File: src/rtl/bitblade_slice_mul_seq_pkg.sv
// Shared types and constants for the sliced 2b multiplier sequencer.
package bitblade_pkg;

  localparam int SLICE_W     = 2;
  localparam int CELL_PROD_W = 6;

  typedef enum logic [1:0] {
    IDLE = 2'd0,
    CALC = 2'd1,
    DONE = 2'd2
  } state_t;

endpackage

File: src/rtl/bitblade_slice_mul_seq_if.sv
// Operand-in / product-out valid-ready bundle for bitblade_slice_mul_seq.
interface bitblade_slice_mul_seq_if #(
  parameter int N_SLICE = 4,
  parameter int ACC_W   = 4 * N_SLICE + 1
);

  logic                   in_valid;
  logic                   in_ready;
  logic [2*N_SLICE-1:0]   in_a;
  logic [2*N_SLICE-1:0]   in_b;
  logic                   in_sign_i;
  logic                   in_sign_w;
  logic                   out_valid;
  logic                   out_ready;
  logic [ACC_W-1:0]       out_prod;

  modport master (
    output in_valid, in_a, in_b, in_sign_i, in_sign_w, out_ready,
    input  in_ready, out_valid, out_prod
  );

  modport slave (
    input  in_valid, in_a, in_b, in_sign_i, in_sign_w, out_ready,
    output in_ready, out_valid, out_prod
  );

endinterface

File: src/rtl/bitblade_slice_mul_seq_cell.sv
// 2b x 2b reconfigurable multiplier cell; each operand is signed when its sign input is set.
module MUL_reconfigurable_3_3 (
  input  logic [1:0] A,
  input  logic [1:0] B,
  input  logic       SignI,
  input  logic       SignW,
  output logic [5:0] MUL
);

  logic signed [2:0] a_ext;
  logic signed [2:0] b_ext;
  logic signed [5:0] prod;

  assign a_ext = {SignI & A[1], A};
  assign b_ext = {SignW & B[1], B};
  assign prod  = a_ext * b_ext;
  assign MUL   = prod;

endmodule

File: src/rtl/bitblade_slice_mul_seq.sv
// Sequential wide multiplier: walks all 2b slice pairs through one cell and shift-adds the partial products.
//
// state | meaning
// IDLE  | in_ready high, waiting for an operand pair
// CALC  | one slice pair per cycle, accumulating shifted cell products
// DONE  | out_valid high, product held until out_ready
module bitblade_slice_mul_seq
  import bitblade_pkg::*;
#(
  parameter int N_SLICE = 4
) (
  input  logic                   CLK,
  input  logic                   RSTN,
  bitblade_slice_mul_seq_if.slave bus
);

  localparam int ACC_W = 4 * N_SLICE + 1;
  localparam int OP_W  = SLICE_W * N_SLICE;
  localparam int IDX_W = (N_SLICE > 1) ? $clog2(N_SLICE) : 1;
  localparam logic [IDX_W-1:0] LAST_IDX = IDX_W'(N_SLICE - 1);

  state_t                  state;
  logic [IDX_W-1:0]        i_idx;
  logic [IDX_W-1:0]        j_idx;
  logic [OP_W-1:0]         a_q;
  logic [OP_W-1:0]         b_q;
  logic                    sign_i_q;
  logic                    sign_w_q;
  logic signed [ACC_W-1:0] acc;
  logic signed [ACC_W-1:0] acc_next;
  logic signed [ACC_W-1:0] prod_ext;
  logic [SLICE_W-1:0]      a_slice;
  logic [SLICE_W-1:0]      b_slice;
  logic                    cell_sign_i;
  logic                    cell_sign_w;
  logic [CELL_PROD_W-1:0]  cell_prod;
  logic                    last_pair;

  // Only the top slice of a signed operand carries the sign weight.
  always_comb begin
    a_slice     = a_q[SLICE_W*int'(i_idx) +: SLICE_W];
    b_slice     = b_q[SLICE_W*int'(j_idx) +: SLICE_W];
    cell_sign_i = sign_i_q & (i_idx == LAST_IDX);
    cell_sign_w = sign_w_q & (j_idx == LAST_IDX);
    prod_ext    = {{(ACC_W-CELL_PROD_W){cell_prod[CELL_PROD_W-1]}}, cell_prod};
    acc_next    = acc + (prod_ext << (SLICE_W * (int'(i_idx) + int'(j_idx))));
    last_pair   = (i_idx == LAST_IDX) && (j_idx == LAST_IDX);
  end

  MUL_reconfigurable_3_3 u_cell (
    .A     (a_slice),
    .B     (b_slice),
    .SignI (cell_sign_i),
    .SignW (cell_sign_w),
    .MUL   (cell_prod)
  );

  always_ff @(posedge CLK or negedge RSTN) begin
    if (!RSTN) begin
      state         <= IDLE;
      bus.in_ready  <= 1'b1;
      bus.out_valid <= 1'b0;
      bus.out_prod  <= '0;
      i_idx         <= '0;
      j_idx         <= '0;
      a_q           <= '0;
      b_q           <= '0;
      sign_i_q      <= 1'b0;
      sign_w_q      <= 1'b0;
      acc           <= '0;
    end else begin
      case (state)
        IDLE: begin
          if (bus.in_valid) begin
            a_q          <= bus.in_a;
            b_q          <= bus.in_b;
            sign_i_q     <= bus.in_sign_i;
            sign_w_q     <= bus.in_sign_w;
            acc          <= '0;
            i_idx        <= '0;
            j_idx        <= '0;
            bus.in_ready <= 1'b0;
            state        <= CALC;
          end
        end
        CALC: begin
          acc <= acc_next;
          if (j_idx == LAST_IDX) begin
            j_idx <= '0;
            i_idx <= i_idx + 1'b1;
          end else begin
            j_idx <= j_idx + 1'b1;
          end
          if (last_pair) begin
            i_idx         <= '0;
            bus.out_prod  <= acc_next;
            bus.out_valid <= 1'b1;
            state         <= DONE;
          end
        end
        DONE: begin
          if (bus.out_ready) begin
            bus.out_valid <= 1'b0;
            bus.in_ready  <= 1'b1;
            state         <= IDLE;
          end
        end
        default: begin
          bus.out_valid <= 1'b0;
          bus.in_ready  <= 1'b1;
          state         <= IDLE;
        end
      endcase
    end
  end

endmodule

File: src/flat_wrapper.sv
// flat-port wrapper written by rule: the top's interface ports become plain ports
module bitblade_slice_mul_seq_flat import bitblade_pkg::*;
#(
  parameter int N_SLICE = 4
)
  (CLK, RSTN, bus_in_valid, bus_in_a, bus_in_b, bus_in_sign_i, bus_in_sign_w, bus_out_ready, bus_in_ready, bus_out_valid, bus_out_prod);
  bitblade_slice_mul_seq_if #(.N_SLICE(N_SLICE)) bus_i ();
  input  logic CLK;
  input  logic RSTN;
  input wire logic [$bits(bus_i.in_valid)-1:0] bus_in_valid;
  input wire logic [$bits(bus_i.in_a)-1:0] bus_in_a;
  input wire logic [$bits(bus_i.in_b)-1:0] bus_in_b;
  input wire logic [$bits(bus_i.in_sign_i)-1:0] bus_in_sign_i;
  input wire logic [$bits(bus_i.in_sign_w)-1:0] bus_in_sign_w;
  input wire logic [$bits(bus_i.out_ready)-1:0] bus_out_ready;
  output wire logic [$bits(bus_i.in_ready)-1:0] bus_in_ready;
  output wire logic [$bits(bus_i.out_valid)-1:0] bus_out_valid;
  output wire logic [$bits(bus_i.out_prod)-1:0] bus_out_prod;
  assign bus_i.in_valid = bus_in_valid;
  assign bus_i.in_a = bus_in_a;
  assign bus_i.in_b = bus_in_b;
  assign bus_i.in_sign_i = bus_in_sign_i;
  assign bus_i.in_sign_w = bus_in_sign_w;
  assign bus_i.out_ready = bus_out_ready;
  assign bus_in_ready = bus_i.in_ready;
  assign bus_out_valid = bus_i.out_valid;
  assign bus_out_prod = bus_i.out_prod;
  bitblade_slice_mul_seq #(.N_SLICE(N_SLICE)) u_core (.CLK(CLK), .RSTN(RSTN), .bus(bus_i));
endmodule
File: config.mk
export PLATFORM = ihp-sg13g2
export DESIGN_NAME = bitblade_slice_mul_seq_flat
export DESIGN_NICKNAME = d
export VERILOG_FILES = /design/src/rtl/bitblade_slice_mul_seq_pkg.sv /design/src/rtl/bitblade_slice_mul_seq_if.sv /design/src/rtl/bitblade_slice_mul_seq_cell.sv /design/src/rtl/bitblade_slice_mul_seq.sv /design/src/flat_wrapper.sv
export SDC_FILE = /design/constraint.sdc
export NUM_CORES = 1
export LEC_CHECK = 0
export BUFFER_PORTS_ARGS = -buffer_cell sg13g2_buf_2
export CORE_MARGIN = 20
export CORE_UTILIZATION = 42
export DETAILED_ROUTE_END_ITERATION = 8
export GPL_ROUTABILITY_DRIVEN = 0
export HOLD_SLACK_MARGIN = 0.15
export RECOVER_POWER = 50
export SLEW_MARGIN = 25
export SYNTH_ARGS = -nofsm -noshare
export SYNTH_HDL_FRONTEND = slang
export SYNTH_SLANG_ARGS = --single-unit
File: constraint.sdc
create_clock -name CLK -period 4 [get_ports CLK]
set_clock_uncertainty 0.1 [all_clocks]
set_input_delay 0.8 -clock CLK [delete_from_list [all_inputs] [get_ports CLK]]
set_output_delay 0.8 -clock CLK [all_outputs]
set_load 0.005 [all_outputs]
File: ihp-sg13g2_excerpts/config.mk
# Some lines of ihp-sg13g2/config.mk
# The design's config.mk overrides what is set with ?=.
export DONT_USE_CELLS += \
sg13g2_lgcp_1 \
sg13g2_sighold \
sg13g2_slgcp_1 \
sg13g2_dfrbp_2
export MIN_ROUTING_LAYER    ?= Metal2
export MAX_ROUTING_LAYER    ?= Metal5
File: ihp-sg13g2_excerpts/tech.lef
# Some lines of ihp-sg13g2/lef/sg13g2_tech.lef
LAYER Metal2
  TYPE ROUTING ;
  DIRECTION VERTICAL ;
  PITCH 0.48 ;
  WIDTH 0.20 ;
END Metal2
LAYER Metal3
  TYPE ROUTING ;
  DIRECTION HORIZONTAL ;
  PITCH 0.42 ;
  WIDTH 0.20 ;
END Metal3
LAYER Metal4
  TYPE ROUTING ;
  DIRECTION VERTICAL ;
  PITCH 0.48 ;
  WIDTH 0.20 ;
END Metal4
LAYER Metal5
  TYPE ROUTING ;
  DIRECTION HORIZONTAL ;
  PITCH 0.42 ;
  WIDTH 0.20 ;
END Metal5
# Some lines of ihp-sg13g2/lef/sg13g2_stdcell.lef
SITE CoreSite
  CLASS CORE ;
  SIZE 0.48 BY 3.78 ;
END CoreSite
File: ihp-sg13g2_excerpts/setRC.tcl
# Some lines of ihp-sg13g2/setRC.tcl
# kohm/um and pF/um, for estimates until the routed wires are extracted.
set_layer_rc -layer Metal2 -resistance 2.53519E-03 -capacitance 1.69121E-04
set_layer_rc -layer Metal3 -resistance 1.54329E-03 -capacitance 1.82832E-04
set_layer_rc -layer Metal4 -resistance 6.31424E-04 -capacitance 1.66454E-04
set_layer_rc -layer Metal5 -resistance 6.84051E-04 -capacitance 8.57431E-05
set_wire_rc -signal -resistance 2.07259E-03 -capacitance 1.73072E-04
set_wire_rc -clock -resistance 2.48603E-03 -capacitance 1.44812E-04
File: ihp-sg13g2_excerpts/cells.lib
/* Parts of the Liberty data used for synthesis and timing (excerpt, values as in the source).
   Cells: for some kinds of gate, the type with the most total area after synthesis of run 1. Some
   cells of the worst setup path after synthesis of run 1 are included. Some of that path's arcs
   have their delay table, with only the index points near the path's slews and loads. Where several
   tables fit an arc's edges, the slowest sets its delay; tables that set no delay on this path are
   left out. The other tables are samples, cut to their first index points. Everything else is left
   out. */
/* ihp-sg13g2/lib/sg13g2_stdcell_typ_1p20V_25C.lib */
library (sg13g2_stdcell_typ_1p20V_25C) {
  delay_model : table_lookup;
  capacitive_load_unit (1,pf);
  leakage_power_unit : "1pW";
  time_unit : "1ns";
  voltage_unit : "1V";
  nom_temperature : 25;
  nom_voltage : 1.2;
  operating_conditions (sg13g2_stdcell_typ_1p20V_25C) {
    process : 1;
    temperature : 25;
    voltage : 1.2;
  }
  power_lut_template (POWER_7x7ds1) {
    variable_1 : input_transition_time;
    variable_2 : total_output_net_capacitance;
  }
  lu_table_template (TIMING_DELAY_7x7ds1) {
    variable_1 : input_net_transition;
    variable_2 : total_output_net_capacitance;
  }
  power_lut_template (passive_POWER_7x1ds1) {
    variable_1 : input_transition_time;
  }
  cell (sg13g2_and2_1) {
    area : 9.072;
    pin (X) {
      direction : "output";
      function : "(A*B)";
      timing () {
        related_pin : "B";
        timing_sense : positive_unate;
        timing_type : combinational;
        cell_fall (TIMING_DELAY_7x7ds1) {
          index_1 ("0.0186, 0.0966");
          index_2 ("0.001, 0.0234");
          values ( \
            "0.0614448, 0.117965", \
            "0.0973659, 0.155017" \
          );
        }
      }
    }
    pin (A) {
      direction : "input";
      capacitance : 0.00254256;
    }
    pin (B) {
      direction : "input";
      capacitance : 0.00253612;
    }
  }
  cell (sg13g2_dfrbpq_1) {
    area : 48.9888;
    cell_leakage_power : 510.516;
    pin (Q) {
      direction : "output";
      function : "IQ";
      timing () {
        related_pin : "CLK";
        timing_sense : non_unate;
        timing_type : rising_edge;
        cell_rise (TIMING_DELAY_7x7ds1) {
          index_1 ("0.0186, 0.0966");
          index_2 ("0.001, 0.0234");
          values ( \
            "0.156312, 0.221556", \
            "0.193883, 0.259702" \
          );
        }
      }
    }
    pin (CLK) {
      direction : "input";
      capacitance : 0.00276968;
      internal_power () {
        rise_power (passive_POWER_7x1ds1) {
          index_1 ("0.0186, 0.0966");
          values ( \
            "0.0110468, 0.0106605" \
          );
        }
      }
    }
    pin (D) {
      direction : "input";
      capacitance : 0.00141962;
    }
    pin (RESET_B) {
      direction : "input";
      capacitance : 0.00508666;
    }
    ff (IQ,IQN) {
      clear : "RESET_B'";
      clocked_on : "CLK";
      next_state : "D";
    }
  }
  cell (sg13g2_mux2_1) {
    area : 18.144;
    cell_leakage_power : 246.339;
    pin (X) {
      direction : "output";
      function : "(!S*A0)+(S*A1)";
    }
    pin (A0) {
      direction : "input";
      capacitance : 0.00278055;
    }
    pin (A1) {
      direction : "input";
      capacitance : 0.00288461;
    }
    pin (S) {
      direction : "input";
      capacitance : 0.00505031;
    }
  }
  cell (sg13g2_mux4_1) {
    area : 38.1024;
    pin (X) {
      direction : "output";
      function : "(A0*(!S0*!S1))+(A1*(S0*!S1))+(A2*(!S0*S1))+(A3*(S0*S1))";
      timing () {
        related_pin : "S0";
        timing_sense : negative_unate;
        timing_type : combinational;
        when : "(A2 * !A3 * S1)";
        cell_fall (TIMING_DELAY_7x7ds1) {
          index_1 ("0.0186, 0.0966");
          index_2 ("0.001, 0.0234");
          values ( \
            "0.194835, 0.275779", \
            "0.234428, 0.315231" \
          );
        }
      }
    }
    pin (A0) {
      direction : "input";
      capacitance : 0.0027824;
    }
    pin (A1) {
      direction : "input";
      capacitance : 0.00275974;
    }
    pin (A2) {
      direction : "input";
      capacitance : 0.00278105;
    }
    pin (A3) {
      direction : "input";
      capacitance : 0.00284281;
    }
    pin (S0) {
      direction : "input";
      capacitance : 0.00824878;
    }
    pin (S1) {
      direction : "input";
      capacitance : 0.00501805;
    }
  }
  cell (sg13g2_nand2_1) {
    area : 7.2576;
    cell_leakage_power : 81.2456;
    pin (Y) {
      direction : "output";
      function : "!(A*B)";
    }
    pin (A) {
      direction : "input";
      capacitance : 0.00288593;
    }
    pin (B) {
      direction : "input";
      capacitance : 0.00297812;
    }
  }
  cell (sg13g2_nor4_1) {
    area : 10.8864;
    pin (Y) {
      direction : "output";
      function : "!(A+B+C+D)";
      timing () {
        related_pin : "C";
        timing_sense : negative_unate;
        timing_type : combinational;
        cell_fall (TIMING_DELAY_7x7ds1) {
          index_1 ("0.0186, 0.0966");
          index_2 ("0.001, 0.0234, 0.039");
          values ( \
            "0.0292068, 0.0805655, 0.115359", \
            "0.0591846, 0.127837, 0.164971" \
          );
        }
      }
    }
    pin (A) {
      direction : "input";
      capacitance : 0.00298675;
    }
    pin (B) {
      direction : "input";
      capacitance : 0.003003;
    }
    pin (C) {
      direction : "input";
      capacitance : 0.00297233;
    }
    pin (D) {
      direction : "input";
      capacitance : 0.00283259;
    }
  }
  cell (sg13g2_o21ai_1) {
    area : 9.072;
    cell_leakage_power : 126.64;
    pin (Y) {
      direction : "output";
      function : "!((A1+A2)*B1)";
      timing () {
        related_pin : "A1";
        timing_sense : negative_unate;
        timing_type : combinational;
        cell_rise (TIMING_DELAY_7x7ds1) {
          index_1 ("0.0186, 0.0966, 0.174");
          index_2 ("0.001, 0.0234");
          values ( \
            "0.0668415, 0.223627", \
            "0.0953483, 0.256032", \
            "0.113884, 0.283765" \
          );
        }
      }
      internal_power () {
        related_pin : "B1";
        rise_power (POWER_7x7ds1) {
          index_1 ("0.0186, 0.0966");
          index_2 ("0.001, 0.0234, 0.039");
          values ( \
            "0.00172614, 0.00224959, 0.00224182", \
            "0.00156982, 0.00200902, 0.00204874" \
          );
        }
      }
    }
    pin (A1) {
      direction : "input";
      capacitance : 0.00337155;
    }
    pin (A2) {
      direction : "input";
      capacitance : 0.0033406;
    }
    pin (B1) {
      direction : "input";
      capacitance : 0.00320963;
    }
  }
  cell (sg13g2_or3_1) {
    area : 12.7008;
    pin (X) {
      direction : "output";
      function : "(A+B+C)";
      timing () {
        related_pin : "A";
        timing_sense : positive_unate;
        timing_type : combinational;
        cell_rise (TIMING_DELAY_7x7ds1) {
          index_1 ("0.0186, 0.0966");
          index_2 ("0.001, 0.0234, 0.039");
          values ( \
            "0.0645564, 0.132197, 0.175907", \
            "0.105442, 0.173477, 0.217147" \
          );
        }
      }
    }
    pin (A) {
      direction : "input";
      capacitance : 0.00259423;
    }
    pin (B) {
      direction : "input";
      capacitance : 0.00252763;
    }
    pin (C) {
      direction : "input";
      capacitance : 0.00240308;
    }
  }
  cell (sg13g2_xnor2_1) {
    area : 14.5152;
    cell_leakage_power : 194.767;
    pin (Y) {
      direction : "output";
      function : "!(A^B)";
      timing () {
        related_pin : "A";
        timing_sense : positive_unate;
        timing_type : combinational;
        when : "B";
        cell_fall (TIMING_DELAY_7x7ds1) {
          index_1 ("0.0186, 0.0966, 0.174");
          index_2 ("0.001, 0.0234");
          values ( \
            "0.071193, 0.16795", \
            "0.106734, 0.203694", \
            "0.130174, 0.227612" \
          );
        }
      }
    }
    pin (A) {
      direction : "input";
      capacitance : 0.00562179;
    }
    pin (B) {
      direction : "input";
      capacitance : 0.00508831;
    }
  }
}
# Word-level counts from Yosys, hierarchy flattened
# Index checks and enable logic that the tools add are counted.
word_totals:
  regBits: 60
  output_inout_bits: 19
  wordCells: 61
op_classes:
  n_addsub: 4
  n_mul: 1
  eq_ne: 8
  n_shift: 3
  n_mux: 18
  n_bitwise: 6
  n_reduce_logical: 10
ops:
  columns: ["operator", "count"]
  rows:
  - ["$pmux 17 s2", 1]
  - ["$shl 17x32->17", 1]
  - ["$add 17x17->17", 1]
  - ["$mux 17", 1]
  - ["$shiftx 8x4->2", 2]
  - ["$mux 2", 7]
  - ["$reduce_and 3->1", 4]
  - ["$pmux 2 s2", 2]
  - ["$eq 2x2->1 const B", 3]
  - ["$mul 3x3->6", 1]
  - ["$pmux 1 s3", 2]
  - ["$pmux 2 s3", 1]
  - ["$reduce_and 2->1", 3]
  - ["$add 2x1->2 const B", 2]
  - ["$and 1x1->1", 4]
  - ["$mux 1", 4]
  - ["$ne 2x2->1 const B", 2]
  - ["$add 2x2->3", 1]
  - ["$ne 3x1->1 const B", 1]
  - ["$eq 2x1->1 const B", 1]
  - ["$logic_not 2->1", 1]
  - ["$ne 2x1->1 const B", 1]
  - ["$not 1->1", 2]
  - ["$reduce_bool 2->1", 1]
  - ["$logic_and 1x1->1", 1]

# Longest topological paths before layout
# Gate-level depths: netlist of run 1.
logic_depth:
  depth_word: 7
  mapped_depth: 23
  ltp_nobuf: 17

# By module
# A second synthesis of run 1 with hierarchy kept.
hier_totals:
  cells_unflattened: 526
  area_unflattened_um2: 7698.0
modules_own_cells:
  columns: ["mod", "n_inst", "cells_each", "area_each_um2"]
  rows:
  - ["bitblade_slice_mul_seq", 1, 500, 7445.8]
  - ["MUL_reconfigurable_3_3", 1, 26, 252.2]

# Worst setup path after synthesis of run 1
# OpenSTA, ideal clock, no wires.
synth_path:
  path_type: "reg2reg"
  startpoint: "reg u_core.j_idx[0]"
  endpoint: "reg u_core.bus.out_prod[16] (netlist name)"
  setup_ns: 0.132
  arrival_time_ns: 2.687
  slack_ns: 1.082
  stages_incl_launch_ff: 22
  path_buffers: 4
  synth_period_minus_slack_ns: 2.918
  cell_sequence: "dfrbpq_1 -> buf_8 -> mux4_1 -> and2_1 -> buf_4 -> xnor2_1 -> o21ai_1 -> a221oi_1 -> a221oi_1 -> and4_1 -> nor4_1 -> o21ai_1 -> nand2_2 -> a21o_2 -> nor4_2 -> or3_1 -> buf_8 -> a21oi_2 -> or3_1 -> buf_4 -> nand4_1 -> nand4_1"
synth_via:
  elab_chain_len: 6
synth_lines:
  columns: ["element", "line", "source"]
  rows:
  - ["start, declared", "bitblade_slice_mul_seq.sv:24", "logic [IDX_W-1:0] j_idx;"]
  - ["start signal, assigned", "bitblade_slice_mul_seq.sv:92", "j_idx <= j_idx + 1'b1;"]
  - ["parallel branches: the longest is 6 deep, another holds $add 17x17->17", null, null]
# Several ways; the timed one is not identified.
# A chain may end at the register's enable or synchronous reset.

# Worst setup path in the final report of run 1
layout_path:
  startpoint: "reg u_core.j_idx[0]"
  endpoint: "reg u_core.bus.out_prod[16] (netlist name)"
layout_via:
  elab_chain_len: 6
layout_lines:
  columns: ["element"]
  rows:
  - ["parallel branches: the longest is 6 deep, another holds $add 17x17->17"]
# Several ways; the timed one is not identified.

# Use of the excerpt's cells after synthesis of run 1
synth_cells_by_type:
  columns: ["cell_type", "count", "total_area_um2"]
  rows:
  - ["dfrbpq_1", 60, 2939.3]
  - ["o21ai_1", 57, 517.1]
  - ["nand2_1", 68, 493.5]
  - ["mux2_1", 24, 435.5]
  - ["xnor2_1", 29, 420.9]
  - ["and2_1", 21, 190.5]
  - ["mux4_1", 4, 152.4]
  - ["or3_1", 5, 63.5]
  - ["nor4_1", 2, 21.8]
  - ["types not in the excerpt (26)", 230, 2234.9]
  - ["all cells", 500, 7469.5]

# Slew, load and delay along the worst setup path after synthesis of run 1
# OpenSTA, ideal clock, no wires.
synth_path_start:
  path_type: "reg2reg"
  launch_clk_at_ns: 0.0000
synth_path_arcs:
  columns: ["cell_type", "arc", "edges", "input_slew_ns", "fanout", "load_pF", "cell_delay_ns", "t_out_ns"]
  rows:
  - ["dfrbpq_1", "CLK to Q", "rise to rise", 0.0000, 1, 0.0087, 0.1698, 0.1698]
  - ["buf_8", "A to X", "rise to rise", 0.0467, 6, 0.0307, 0.0812, 0.2510]
  - ["mux4_1", "S0 to X", "rise to fall", 0.0299, 7, 0.0186, 0.2642, 0.5151]
  - ["and2_1", "B to X", "fall to fall", 0.0862, 1, 0.0036, 0.0991, 0.6142]
  - ["buf_4", "A to X", "fall to fall", 0.0245, 5, 0.0198, 0.0783, 0.6925]
  - ["xnor2_1", "A to Y", "fall to fall", 0.0302, 5, 0.0153, 0.1382, 0.8307]
  - ["o21ai_1", "A1 to Y", "fall to rise", 0.1080, 3, 0.0121, 0.1785, 1.0093]
  - ["a221oi_1", "B2 to Y", "rise to fall", 0.1583, 1, 0.0030, 0.1060, 1.1153]
  - ["a221oi_1", "A2 to Y", "fall to rise", 0.0846, 3, 0.0078, 0.2050, 1.3204]
  - ["and4_1", "B to X", "rise to rise", 0.1731, 3, 0.0090, 0.2105, 1.5309]
  - ["nor4_1", "C to Y", "rise to fall", 0.0636, 1, 0.0033, 0.0528, 1.5836]
  - ["o21ai_1", "A1 to Y", "fall to rise", 0.0385, 2, 0.0091, 0.1312, 1.7148]
  - ["nand2_2", "B to Y", "rise to fall", 0.1270, 3, 0.0118, 0.0909, 1.8057]
  - ["a21o_2", "A1 to X", "fall to fall", 0.0730, 3, 0.0146, 0.1603, 1.9660]
  - ["nor4_2", "B to Y", "fall to rise", 0.0480, 1, 0.0026, 0.1256, 2.0916]
  - ["or3_1", "A to X", "rise to rise", 0.0910, 1, 0.0087, 0.1259, 2.2175]
  - ["buf_8", "A to X", "rise to rise", 0.0485, 5, 0.0211, 0.0783, 2.2958]
  - ["a21oi_2", "B1 to Y", "rise to fall", 0.0254, 1, 0.0026, 0.0237, 2.3195]
  - ["or3_1", "A to X", "fall to fall", 0.0357, 1, 0.0036, 0.1474, 2.4669]
  - ["buf_4", "A to X", "fall to fall", 0.0361, 6, 0.0166, 0.0817, 2.5486]
  - ["nand4_1", "D to Y", "fall to rise", 0.0283, 1, 0.0031, 0.0448, 2.5933]
  - ["nand4_1", "C to Y", "rise to fall", 0.0513, 1, 0.0014, 0.0934, 2.6867]
synth_path_end:
  arrival_time_ns: 2.6867
  required_ns: 3.7684
  slack_ns: 1.0816

==> results of run 1 <==
metal layers:
| metal | GRT usage, % | share of wire [%] | vias to the layer above |
|---|---|---|---|
| Metal2 | 15.6 | 52 | 1618 |
| Metal4 | 0 | 2.5 | 3 |
| Metal3 | 10.6 | 45 | 66 |
| Metal5 | 0 | 0.12 | - |
| Metal1 | - | - | 1886 |
worst max-delay path, stage by stage, from the launching register on:
cell and delay (ns):
sg13g2_dfrbpq_1 0.18, sg13g2_buf_1 0.19, sg13g2_mux4_1 0.37, sg13g2_and2_1 0.17, sg13g2_xnor2_1 0.18, sg13g2_o21ai_1 0.22, sg13g2_nand2_2 0.14, sg13g2_a221oi_1 0.23
sg13g2_and4_1 0.23, sg13g2_nor4_1 0.06, sg13g2_o21ai_1 0.15, sg13g2_nand2_2 0.11, sg13g2_a21o_2 0.17, sg13g2_nor4_2 0.13, sg13g2_or3_1 0.20, sg13g2_a21oi_2 0.05
sg13g2_or3_1 0.22, sg13g2_nand4_1 0.08, sg13g2_nand4_1 0.11
logic make-up (layout without fill, tap and decap cells):
group / count (synthesis) / after routing
AND/OR/NAND/NOR: 196 / 196
multiplexers: 28 / 28
flip-flops: 60 / 60
buffers and inverters: 62 / 116
XOR/XNOR: 36 / 36
AO/OA/AOI/OAI: 118 / 118
flip-flops by register name, indices dropped and copies added, names as in the netlist:
signal and flops:
u_core.a_q 8, u_core.bus.out_prod 17, u_core.bus.in_ready 1, u_core.j_idx 2, u_core.sign_w_q 1, u_core.state 2
u_core.i_idx 2, u_core.b_q 8, u_core.acc 17, u_core.sign_i_q 1, u_core.bus.out_valid 1
worst min-delay path by stage:
stage                                  from                 endpoint  cells after the start
finish               u_core.bus.out_prod[3]   u_core.bus.out_prod[3]                      2
global route        u_core.bus.out_prod[12]  u_core.bus.out_prod[12]                      2
CTS                 u_core.bus.out_prod[14]  u_core.bus.out_prod[14]                      2
detailed placement   u_core.bus.out_prod[3]   u_core.bus.out_prod[3]                      2
global placement     u_core.bus.out_prod[3]   u_core.bus.out_prod[3]                      2
floorplan            u_core.bus.out_prod[1]   u_core.bus.out_prod[1]                      2
layout by cell type, fill, tap and decap left out, types with 17 or more instances in the layout:
cell type,instances
sg13g2_and2_1,21
sg13g2_dfrbpq_1,60
sg13g2_buf_2,38
sg13g2_a21oi_1,23
sg13g2_inv_1,27
sg13g2_mux2_1,24
sg13g2_o21ai_1,57
sg13g2_xnor2_1,29
sg13g2_nand2_1,68
sg13g2_nand3_1,17
sg13g2_nor2_1,26
sg13g2_buf_1,34
power by group through the flow:
stage	Combinational (mW)	Clock [mW]	Sequential, mW
after floorplan	1.22	0	1.23
after global placement	1.44	0	1.28
after detailed placement	1.48	0	1.29
after CTS	1.49	0.496	1.28
after global routing	1.66	0.521	1.30
final	1.49	0.483	1.28
area by class of cell:
cell class / instances / area, µm² / area share, %
clock inverter: 4 / 21.8 / 0.268
sequential: 60 / 2940 / 36.2
inverter: 23 / 125 / 1.54
clock buffer: 17 / 392 / 4.83
multi-input combinational: 378 / 4050 / 49.9
timing repair buffer: 72 / 591 / 7.28
through the flow:
stage                     area, µm²  cells  total power, mW  hold slack (ns)
after detailed placement       7710    533             2.77            0.178
after global placement         7710    533             2.73            0.170
after floorplan                7470    500             2.45            0.170
after global routing           8120    554             3.49            0.198
final                          8120    554             3.26            0.183
after CTS                      8120    554             3.27            0.187
==> results summary, run 1 <==
The critical path starts at u_core.j_idx[0]. The arrival time reported for the critical path endpoint is 3.50 ns. The repair_antennas step left the layout with diodes totalling 0. The startpoint of the most critical register-to-register path is u_core.j_idx[0]. The synthesized netlist devotes 16.2% of its cell area to compound gates. For this run, design rule violations remaining after detail routing come to 0. CTS placed an instance of sg13g2_buf_4 at the clock tree root. Detailed placement finished with a half-perimeter wire length of 10.8 mm. The period utilization came out at 84.9%. The post-synthesis xor/xnor area fraction is 7.00%. The power density over the cells came out at 401 nW/µm². The final reports fail on fanout limit. Registers are responsible for 39.3% of the overall power. The final net count is 574.

The tap cell count came out at 0. The setup slack of the most critical reg-to-reg path is 0.60 ns. The required arrival time at the worst endpoint is 4.10 ns. In this run the power spent charging and discharging nets is 1.17 mW. The overall overflow remaining after global route came out at 0. No sink is reached through more buffers than the 2 on the longest clock path. The worst path in the final design needs a cycle of 3.40 ns, including I/O delays and setup. The violation count after the first detailed-routing iteration is 215.

The routed wire length on Metal4 is 352 µm. The type of origin of the critical path is a flip-flop. The run finished, with violations left. The capture point of the critical path is u_core.bus.out_prod[16]. For this run, the leading register cell type out of synthesis is sg13g2_dfrbpq_1. The H-tree depth came out at 4. The synthesis-stage register bit count is 60.

The multiplexer fraction of the synthesized cell area is 7.87%. The count of buffers added by post-CTS timing repair for setup is 0. The area share of the leading cell type in the synthesized netlist is 39.4%. The worst setup path is of the flip-flop to flip-flop kind. The count of unique library cells instantiated by Yosys is 35. In this run the cell area of the synthesized design comes to 7470 µm².

Setup violations remaining at the end of the flow were counted as 0. The die span in x came out at 173 µm. The initial antenna violation count came to 0.

The routed via count is 3573. The maximum number of pins on one net before global-route repair came out at 17. The max-cap check violation count is 0.

The share of final-layout standard cells stronger than drive strength 1 is 11.6%. In the routed layout, each cell is associated on average with a via count of 6.45. The peak supply drop is 6.23 mV.

The number of pins exceeding their max-slew limit in the final report is 0. The worst pin sits at a relative slew slack of 81.2%. The switching share of power came out at 36.1%. The number of cell rows came out at 34. Of all cell types, the one taking the most synthesized area is sg13g2_dfrbpq_1.

The maximum frequency from static timing analysis is 294 MHz. The final worst setup slack came out at 0.603 ns. The number of warning messages in the yosys log came out at 1. The number of buffers inserted by hold repair at cts came out at 0. The post-synthesis area per instance is 14.9 µm². The detail route stage leaves a number of antenna-violating nets equal to 0. Setup repair after global routing left no endpoint under its margin.

The cell leakage power came out at 595 nW. The detailed-route wire length per cell is 25.1 µm. The max-fanout violation count is 1. The pin slew with the least headroom to its limit came out at 0.472 ns.

The clock transition time at the flip-flop clock pins of the worst setup and hold paths came out at 0.03 ns. The setup TNS after final layout is 0 ns. The post-placement setup slack came out at 0.625 ns. The number of failing hold endpoints at the final stage came out at 0. The sequential cell area fraction in the yosys report is 39.4%.

The clock network burns 14.8% of the power. The combinational share of power came out at 45.9%. The total routing usage reported by global routing is 6.41%.

The post-cts sizing count is 0. The cell with the most instances after synthesis is sg13g2_nand2_1. The number of I/O port buffers is 40. The post-route Metal2 wirelength came out at 7.22 mm.

In this run, CTS created clock tree buffers numbering 17. The first-pass detailed-route iteration total came out at 4. The I/O pin total came out at 41. The vertical extent of the die is 173 µm. The peak fanout along the critical path is 8. The final wirelength is 13.9 mm.

Counting instances in the post-synthesis netlist gives the leading cell types as 68 x sg13g2_nand2_1, 60 x sg13g2_dfrbpq_1, 57 x sg13g2_o21ai_1. When the netlist entered floorplanning its net count stood at 522. The class of the tightest hold or removal check is flip-flop to flip-flop. The share of the core filled with cells came out at 47.5%. The die covers 30100 µm².

The signed area change from the synthesized netlist to the final layout came out at 8.70%. Ranked by total cell area, the synthesized netlist is headed by sg13g2_dfrbpq_1 39%, sg13g2_o21ai_1 6.9%, sg13g2_nand2_1 6.6%. The initial standard-cell utilization of the core is 43.7%. The fraction of the mapped netlist area in simple logic gates is 23.2%. The number of clock sinks seen by CTS came out at 60. The TritonCTS clock tree is built. The core area came out at 17100 µm². Counting every instance in the synthesized netlist gives 500. The endpoint identified for the worst register-to-register timing path is u_core.bus.out_prod[16]. After synthesis, the largest family of logic cells by area is simple AND/OR/NAND/NOR gates. For the worst-skew pair, the clock arrives at the later sink with an insertion delay of 0.33 ns. Cell internal power was estimated by the tool at 2.08 mW. The total Metal3 wirelength after detailed routing is 6.30 mm.

The worst setup path is captured at a flip-flop. For the worst flop-to-flop path, the logic depth is 18. After filler insertion, the fill cell instance count of the layout stands at 1050. The first global-routing pass estimated 22.6 mm of wire. The number of global-route vias before repair is 3620.
Note: power is estimated with default switching activity, not from simulation.
==> run 2: changes to the inputs <==
--- a/config.mk
+++ b/config.mk
@@ -5,6 +5,7 @@
 export SDC_FILE = /design/constraint.sdc
 export NUM_CORES = 1
 export LEC_CHECK = 0
+export ABC_AREA = 1
 export BUFFER_PORTS_ARGS = -buffer_cell sg13g2_buf_2
 export CORE_MARGIN = 20
 export CORE_UTILIZATION = 42
==> constraint.sdc (replaced) <==
create_clock -name CLK -period 3.2 [get_ports CLK]
set_clock_uncertainty 0.1 [all_clocks]
set_input_delay 0.64 -clock CLK [delete_from_list [all_inputs] [get_ports CLK]]
set_output_delay 0.64 -clock CLK [all_outputs]
set_load 0.005 [all_outputs]
==> run 2 against run 1 <==
Net effect:
- the flow finishes with violations (fanout limit, setup timing)
- critical path type unchanged
- worst setup slack got worse by 0.61 ns
- sequential share of layout area increased by 2.1 points
- critical endpoint is now u_core.bus.out_prod[6]
- hold slack improved by 0.010 ns
- via count decreased by 8.9%
- global-route usage decreased by 0.48 points
- critical path depth increased by 16
- register-to-register slack got worse by 0.61 ns
- die area decreased by 9.0%
==> results summary, run 2 <==
The initial antenna violation count is 0. The HPWL after detailed placement is 8.96 mm. The post-synthesis area per instance came out at 14.6 µm².

The worst hold path belongs to the class flip-flop to flip-flop. The maximum frequency from static timing analysis came out at 311 MHz. The cell at the slowest stage of the critical path is sg13g2_dfrbpq_2.

The max-fanout violation count is 1. The area share of the leading cell type in the synthesized netlist came out at 44.5%. The area growth from synthesis to layout is 16.6%. The largest single stage delay on the critical path is 0.24 ns. Synthesis produced a netlist with a net count of 474. The number of I/O port buffers is 40. The net count of the finished layout is 580.

Sorting the synthesized cells by area gives the leading types as sg13g2_dfrbpq_1 45%, sg13g2_nand2_1 9.7%, sg13g2_a21oi_1 5.5%. The max-cap check violation count came out at 0. Fill cells in the final layout number 870. The maximum number of pins on one net before global-route repair is 17. Leaving out fill and tap cells, the most frequent cells in the layout are 75 x sg13g2_nand2_1, 62 x sg13g2_buf_1, 56 x sg13g2_dfrbpq_1, 44 x sg13g2_inv_1, 39 x sg13g2_buf_2. The cell sitting at the root of the clock tree is a sg13g2_buf_4. The number of standard cells after synthesis is 452.

Setup repair after global routing could not meet its margin everywhere. The largest registers in the layout are u_core.acc (17), u_core.bus.out_prod (17). The share of the Yosys chip area taken by registers is 44.5%. The number of cell rows is 32. The via density per instance came out at 5.81. The I/O pin total came out at 41. The H-tree depth came out at 4. The type of origin of the critical path is a flip-flop. The vertical extent of the die came out at 165 µm. The number of failing hold endpoints at the final stage is 0. After clock tree synthesis, the flow added hold-fix buffers numbering 0. Global routing finished with a remaining overflow of 0. The area enclosed by the die boundary is 27300 µm². The number of warning messages in the yosys log came out at 1. The core area is 15100 µm². Counting every sink on the clock net gives 60. The relative slew slack came out at 87.6%. After synthesis, the most frequently instantiated cells are 88 x sg13g2_nand2_1, 60 x sg13g2_dfrbpq_1, 40 x sg13g2_a21oi_1, 40 x sg13g2_inv_1, 38 x sg13g2_nor2_1.

The number of instances in the placed design is 501. The clock transition time at the flip-flop clock pins of the worst setup and hold paths came out at 0.03 ns. The global-route wire length before repair is 18.5 mm. The period utilization is 100%. Once the floorplan was initialized, standard cells occupied 43.7% of the core.

Setup violations remaining at the end of the flow were counted as 2. The pin slew with the least headroom to its limit is 0.312 ns. STA classifies the critical path endpoint as a flip-flop.

The number of global-route vias before repair came out at 3187. Of all nets on the critical path, the largest fanout is 7. TritonCTS built the clock tree. Summed over all layers, the routed wires come to 12.0 mm.

The routed via count came out at 3255. The run finished, with violations left. At the later pin of the worst-skew pair, clock insertion delay measures 0.33 ns. Counting I/O delays and the setup requirement, the final critical path takes 3.21 ns. Cells with a size suffix above 1 make up 21.4% of the layout. The total routing usage reported by global routing came out at 5.94%.

The synthesized netlist occupies a cell area of 6600 µm². The violation count after the first detailed-routing iteration came out at 136. The worst setup path is of the flip-flop to flip-flop kind. The final routed DRC violation total is 0. The repair_antennas step left the layout with diodes totalling 0.

The synthesis-stage register bit count came out at 60. The detailed-route wire length per cell came out at 21.3 µm. Setup slack on the worst reg-to-reg path comes out at -0.01 ns. The final reports fail on fanout limit, setup timing. The number of buffers between clock root and the deepest sink came out at 2. The pre-antenna-repair detailed-routing pass consisted of 6 iterations.

Across the placement rows, the number of tap cells is 0. The number of nets with antenna violations after detailed routing is 0. The most frequent standard cell in the layout excluding fill and tap cells is sg13g2_nand2_1. The filler-free cell count of the finished design came out at 560. The required arrival time at the worst endpoint is 3.31 ns. The count of unique library cells instantiated by Yosys is 32. The arrival time reported for the critical path endpoint is 3.32 ns. The biggest area contributor in the post-synthesis netlist is sg13g2_dfrbpq_1.

The number of pins exceeding their max-slew limit in the final report is 0. The most common cell in the synthesized netlist is sg13g2_nand2_1. The main flop type after synthesis is sg13g2_dfrbpq_1.

The number of buffers inserted during clock tree synthesis came out at 17. The most numerous cell type found on the critical path is sg13g2_buf_1. The die span in x is 165 µm. The final worst setup slack is -0.0122 ns.
## run 2: cell types whose count changed after synthesis, sizes merged, moves of 16 or more
cell	previous run	this run
xnor2	29	13
and2	21	1
a21oi	25	43
nand3	17	36
buf	39	16
nand2	71	106
o21ai	57	26
nor2	26	46
inv	23	43
## run 2: cells by family (layout without fill, tap and decap cells)
family,Yosys count,count (layout),synth area share (%)
xor gates and xnor gates,20,20,4.40
AOI/OAI and AO/OA,72,72,10.3
and+or+nand+nor,225,225,28.9
DFF,60,60,44.5
buffers and inverters,59,167,7.51
muxes,16,16,4.40
## run 2: metal layers
| metal | share of wire, % | up-vias | GRT usage [%] | wire (µm) |
|---|---|---|---|---|
| Metal5 | 0 | - | 0 | 0 |
| Metal4 | 2.3 | 0 | 0 | 272 |
| Metal3 | 43 | 70 | 9.82 | 5100 |
| Metal2 | 55 | 1458 | 14.4 | 6580 |
| Metal1 | - | 1727 | - | - |
## run 2: worst paths after layout
kind	start	to	depth (start not counted)
max	u_core.j_idx[0]	u_core.bus.out_prod[6]	34
min	u_core.acc[2]	u_core.acc[2]	2
max reg2reg	u_core.j_idx[0]	u_core.bus.out_prod[6]	34
min reg2reg	u_core.acc[2]	u_core.acc[2]	2
max in group asynchronous	RSTN	u_core.i_idx[1]	4
min in group asynchronous	RSTN	u_core.bus.out_prod[9]	1
## run 2: area by class of cell
cell class / count / area (µm²) / share of cell area (%)
inverter: 43 / 250 / 3.26
clock inverter: 4 / 21.8 / 0.283
multi-input combinational: 333 / 3240 / 42.1
timing repair buffer: 103 / 842 / 10.9
clock buffer: 17 / 392 / 5.10
sequential: 60 / 2950 / 38.3
## run 2: per-stage QoR
| stage | setup slack (ns) | setup TNS [ns] | cell area, µm² | hold WS [ns] | utilization, % |
|---|---|---|---|---|---|
| after floorplan | 0.440 | 0 | 6600 | 0.168 | - |
| after global placement | 0.0172 | 0 | 6900 | 0.178 | 45.7 |
| after detailed placement | -0.0206 | -0.0275 | 6900 | 0.181 | 45.7 |
| after CTS | 0.0189 | 0 | 7320 | 0.192 | 48.5 |
| after global routing | -0.238 | -1.56 | 7690 | 0.210 | 50.9 |
| final | -0.0122 | -0.0213 | 7690 | 0.193 | 50.9 |
## run 2: timing repair
| action | 4_1_cts | 5_1_grt |
|---|---|---|
| endpoints found under the hold margin | 0 | 0 |
| pin swaps | 0 | 26 |
| gates cloned | 0 | 0 |
| setup buffers | 0 | 38 |
| setup endpoints to repair | 2 | 13 |
| resized for setup | 2 | 24 |
## run 2: critical path: cells and delay by family (launching register included)
kind                   cells  cell delay (ns)
XOR/XNOR                   1             0.11
buffers and inverters     14             0.95
AND/OR/NAND/NOR           16             1.35
AO/OA/AOI/OAI              3             0.33
flip-flops                 1             0.24
Power of run 2 is left out: the tool's default activity adds up to more than one toggle a clock period on the data nets, which glitch-free logic cannot reach.
==> run 3: changes to the inputs <==
--- a/config.mk
+++ b/config.mk
@@ -13,6 +13,7 @@
 export GPL_ROUTABILITY_DRIVEN = 0
 export HOLD_SLACK_MARGIN = 0.15
 export RECOVER_POWER = 50
+export SKIP_LAST_GASP = 1
 export SLEW_MARGIN = 25
 export SYNTH_ARGS = -nofsm -noshare
 export SYNTH_HDL_FRONTEND = slang
==> constraint.sdc (replaced) <==
create_clock -name CLK -period 3.8 [get_ports CLK]
set_clock_uncertainty 0.1 [all_clocks]
set_input_delay 0.76 -clock CLK [delete_from_list [all_inputs] [get_ports CLK]]
set_output_delay 0.76 -clock CLK [all_outputs]
set_load 0.005 [all_outputs]
==> run 3 against run 2 <==
Net effect:
- the flow finishes with violations (fanout limit)
- fmax down 5.4%
- hold slack is essentially flat
- final cell count shrank 6.6%
- clock-buffer cell count did not move
- register-to-register slack improved by 0.42 ns
- utilization shrank 2.5 points
- critical path depth is 2 lower
- cell area decreased by 5.0%
- die area is the same
- sequential share of layout area up 1.9 points
- critical endpoint is now u_core.acc[15]
- first-iteration DRC count grew 9.6%
==> results summary, run 3 (synthesized netlist as in run 2, its figures left out) <==
Max-cap violations in this run came to 0. The clock transition time at the flip-flop clock pins of the worst setup and hold paths came out at 0.03 ns. Summing all multi-input logic gate instances after layout gives 3160 µm². At the later pin of the worst-skew pair, clock insertion delay measures 0.34 ns. The worst setup path is of the flip-flop to flip-flop kind.

The shortest clock period the worst path allows after layout came out at 3.39 ns. The worst register-to-register path ends at u_core.acc[15]. Setup repair after global routing left no endpoint under its margin.

The Metal4 usage in global routing is 0.0337%. The H-tree depth came out at 4. The kind of cell adding the most delay to the critical path is simple AND/OR/NAND/NOR gates. The die is 165 µm tall. The initial standard-cell utilization of the core is 43.7%. Summed over all layers, the global routing overflow is 0. For this design, the slowest cell found on the critical path is sg13g2_nand3_1. The worst hold path cell count came out at 2. The tap cell count came out at 0.

The category of the worst setup path capture point is a flip-flop. The arrival time reported for the critical path endpoint came out at 3.51 ns. The layer flagged by global routing as most heavily used is Metal2. The via density per instance is 5.85. The worst register-to-register path has a setup slack of 0.41 ns. The setup TNS after final layout is 0 ns. The total buffers and inverters traversed by the critical path is 1. In the final layout, the registers with the most flip-flops are u_core.acc (17), u_core.bus.out_prod (17). For the pin with the worst max-slew slack, the measured transition is 0.298 ns.

The final reports fail on fanout limit. The final net count came out at 543. The worst setup path is launched from a flip-flop. The number of buffers inserted during clock tree synthesis is 17. The post-cts sizing count came out at 0. The startpoint of the most critical register-to-register path is u_core.i_idx[0]. Setup violations remaining at the end of the flow were counted as 0. In this run, the number of DRC markers left after iteration 0 of detailed routing was 149.

The peak fanout along the critical path is 7. Counting the fill cells in the layout gives 919. Entering global routing, the biggest net connects 17 pins. The post-placement setup slack came out at 0.418 ns.

Headroom to the max-slew limit came out at 88.1%. The required arrival time at the worst endpoint came out at 3.91 ns. The startpoint identified for the worst hold timing path is u_core.acc[2].

The die span in x is 165 µm. The number of I/O port buffers came out at 40. The area enclosed by the die boundary is 27300 µm².

The first-pass detailed-route iteration total came out at 4. The longest individual stage delay on the worst path is 0.27 ns. The area taken by flip-flops and latches came out at 2940 µm². The maximum frequency from static timing analysis is 295 MHz. The cell depth of the worst flop-to-flop path came out at 32. The number of pins exceeding their max-slew limit in the final report is 0. The number of failing hold endpoints at the final stage is 0. The path with the worst hold slack has its endpoint at u_core.acc[2]. The signed area change from the synthesized netlist to the final layout came out at 10.8%.

The global-route wire length before repair is 18.9 mm. The count of buffers added by post-CTS timing repair for setup is 0. The antenna diode instance count came out at 0. The TritonCTS clock tree is built. The I/O pin total is 41. The routed via count came out at 3057. The number of global-route vias before repair came out at 3118. The class of the tightest hold or removal check is flip-flop to flip-flop. The number of cell rows is 32. The number of buffers inserted by hold repair at cts came out at 0.

The most prevalent standard cell on the critical path is sg13g2_nand2_2. The final wirelength came out at 11.7 mm. Tracing the worst setup path back leads to its startpoint at u_core.i_idx[0]. In the final layout, the share of cells above drive strength 1 is 17.6%. The detailed-route wire length per cell came out at 22.3 µm.

In the layout the commonest cells are 89 x sg13g2_nand2_1, 60 x sg13g2_dfrbpq_1, 44 x sg13g2_inv_1, 40 x sg13g2_a21oi_1, 39 x sg13g2_nor2_1. The number of buffers between clock root and the deepest sink is 2. The final worst setup slack came out at 0.406 ns. The post-detailed-placement half-perimeter wirelength came out at 9.09 mm. The tree built by TritonCTS fans out to 60 sinks. The initial antenna violation count is 0. The cell sitting at the root of the clock tree is a sg13g2_buf_4. The most frequent standard cell in the layout excluding fill and tap cells is sg13g2_nand2_1. The Metal2 routing resource usage after global routing is 15.2%. The Metal3 usage in global routing came out at 9.91%. The total routing usage reported by global routing is 6.13%. After floorplanning, the core was sized to cover 15100 µm². For this run, design rule violations remaining after detail routing come to 0.

The max-fanout violation count came out at 1. The number of nets with antenna violations after detailed routing is 0. The run finished, with violations left. The period utilization is 89.3%.
==> run 3: changes by cell type in the layout (fill, tap and decap cells not counted), sizes merged <==
cell  change
buf      -37
==> run 3: worst max path at each step <==
| stage | endpoint | cells after the start |
|---|---|---|
| finish | u_core.acc[15] | 32 |
| global route | u_core.acc[15] | 32 |
| CTS | u_core.bus.out_prod[15] | 32 |
| detailed placement | u_core.bus.out_prod[15] | 32 |
| global placement | u_core.bus.out_prod[15] | 32 |
| floorplan | u_core.acc[15] | 33 |
==> run 3: final cells by class <==
class | instances | area share, %
multi-input combinational | 333 | 43.2
timing repair buffer | 66 | 7.50
clock inverter | 4 | 0.298
clock buffer | 17 | 5.36
inverter | 43 | 3.43
sequential | 60 | 40.2
==> run 3: worst register-to-register path, delay by kind of cell (launching register included) <==
family / cells / stage delay [ns]
simple gates: 26 / 2.03
flops: 1 / 0.20
compound gates: 4 / 0.54
xor+xnor: 1 / 0.22
buf+inv: 1 / 0.19
==> run 3: metal layers <==
| metal | routed length [µm] | vias up | share of wire (%) |
|---|---|---|---|
| Metal5 | 0 | - | 0 |
| Metal1 | - | 1651 | - |
| Metal3 | 5130 | 54 | 44 |
| Metal4 | 352 | 0 | 3.0 |
| Metal2 | 6170 | 1352 | 53 |
==> run 3: per-stage QoR <==
step	utilization [%]	instances	hold slack [ns]	instance area [µm²]
after floorplan	-	452	0.168	6600
after global placement	45.7	502	0.179	6910
after detailed placement	45.7	502	0.182	6910
after CTS	48.5	523	0.192	7320
after global routing	48.4	523	0.212	7310
final	48.4	523	0.193	7310
Power of run 3 is left out for the same reason.
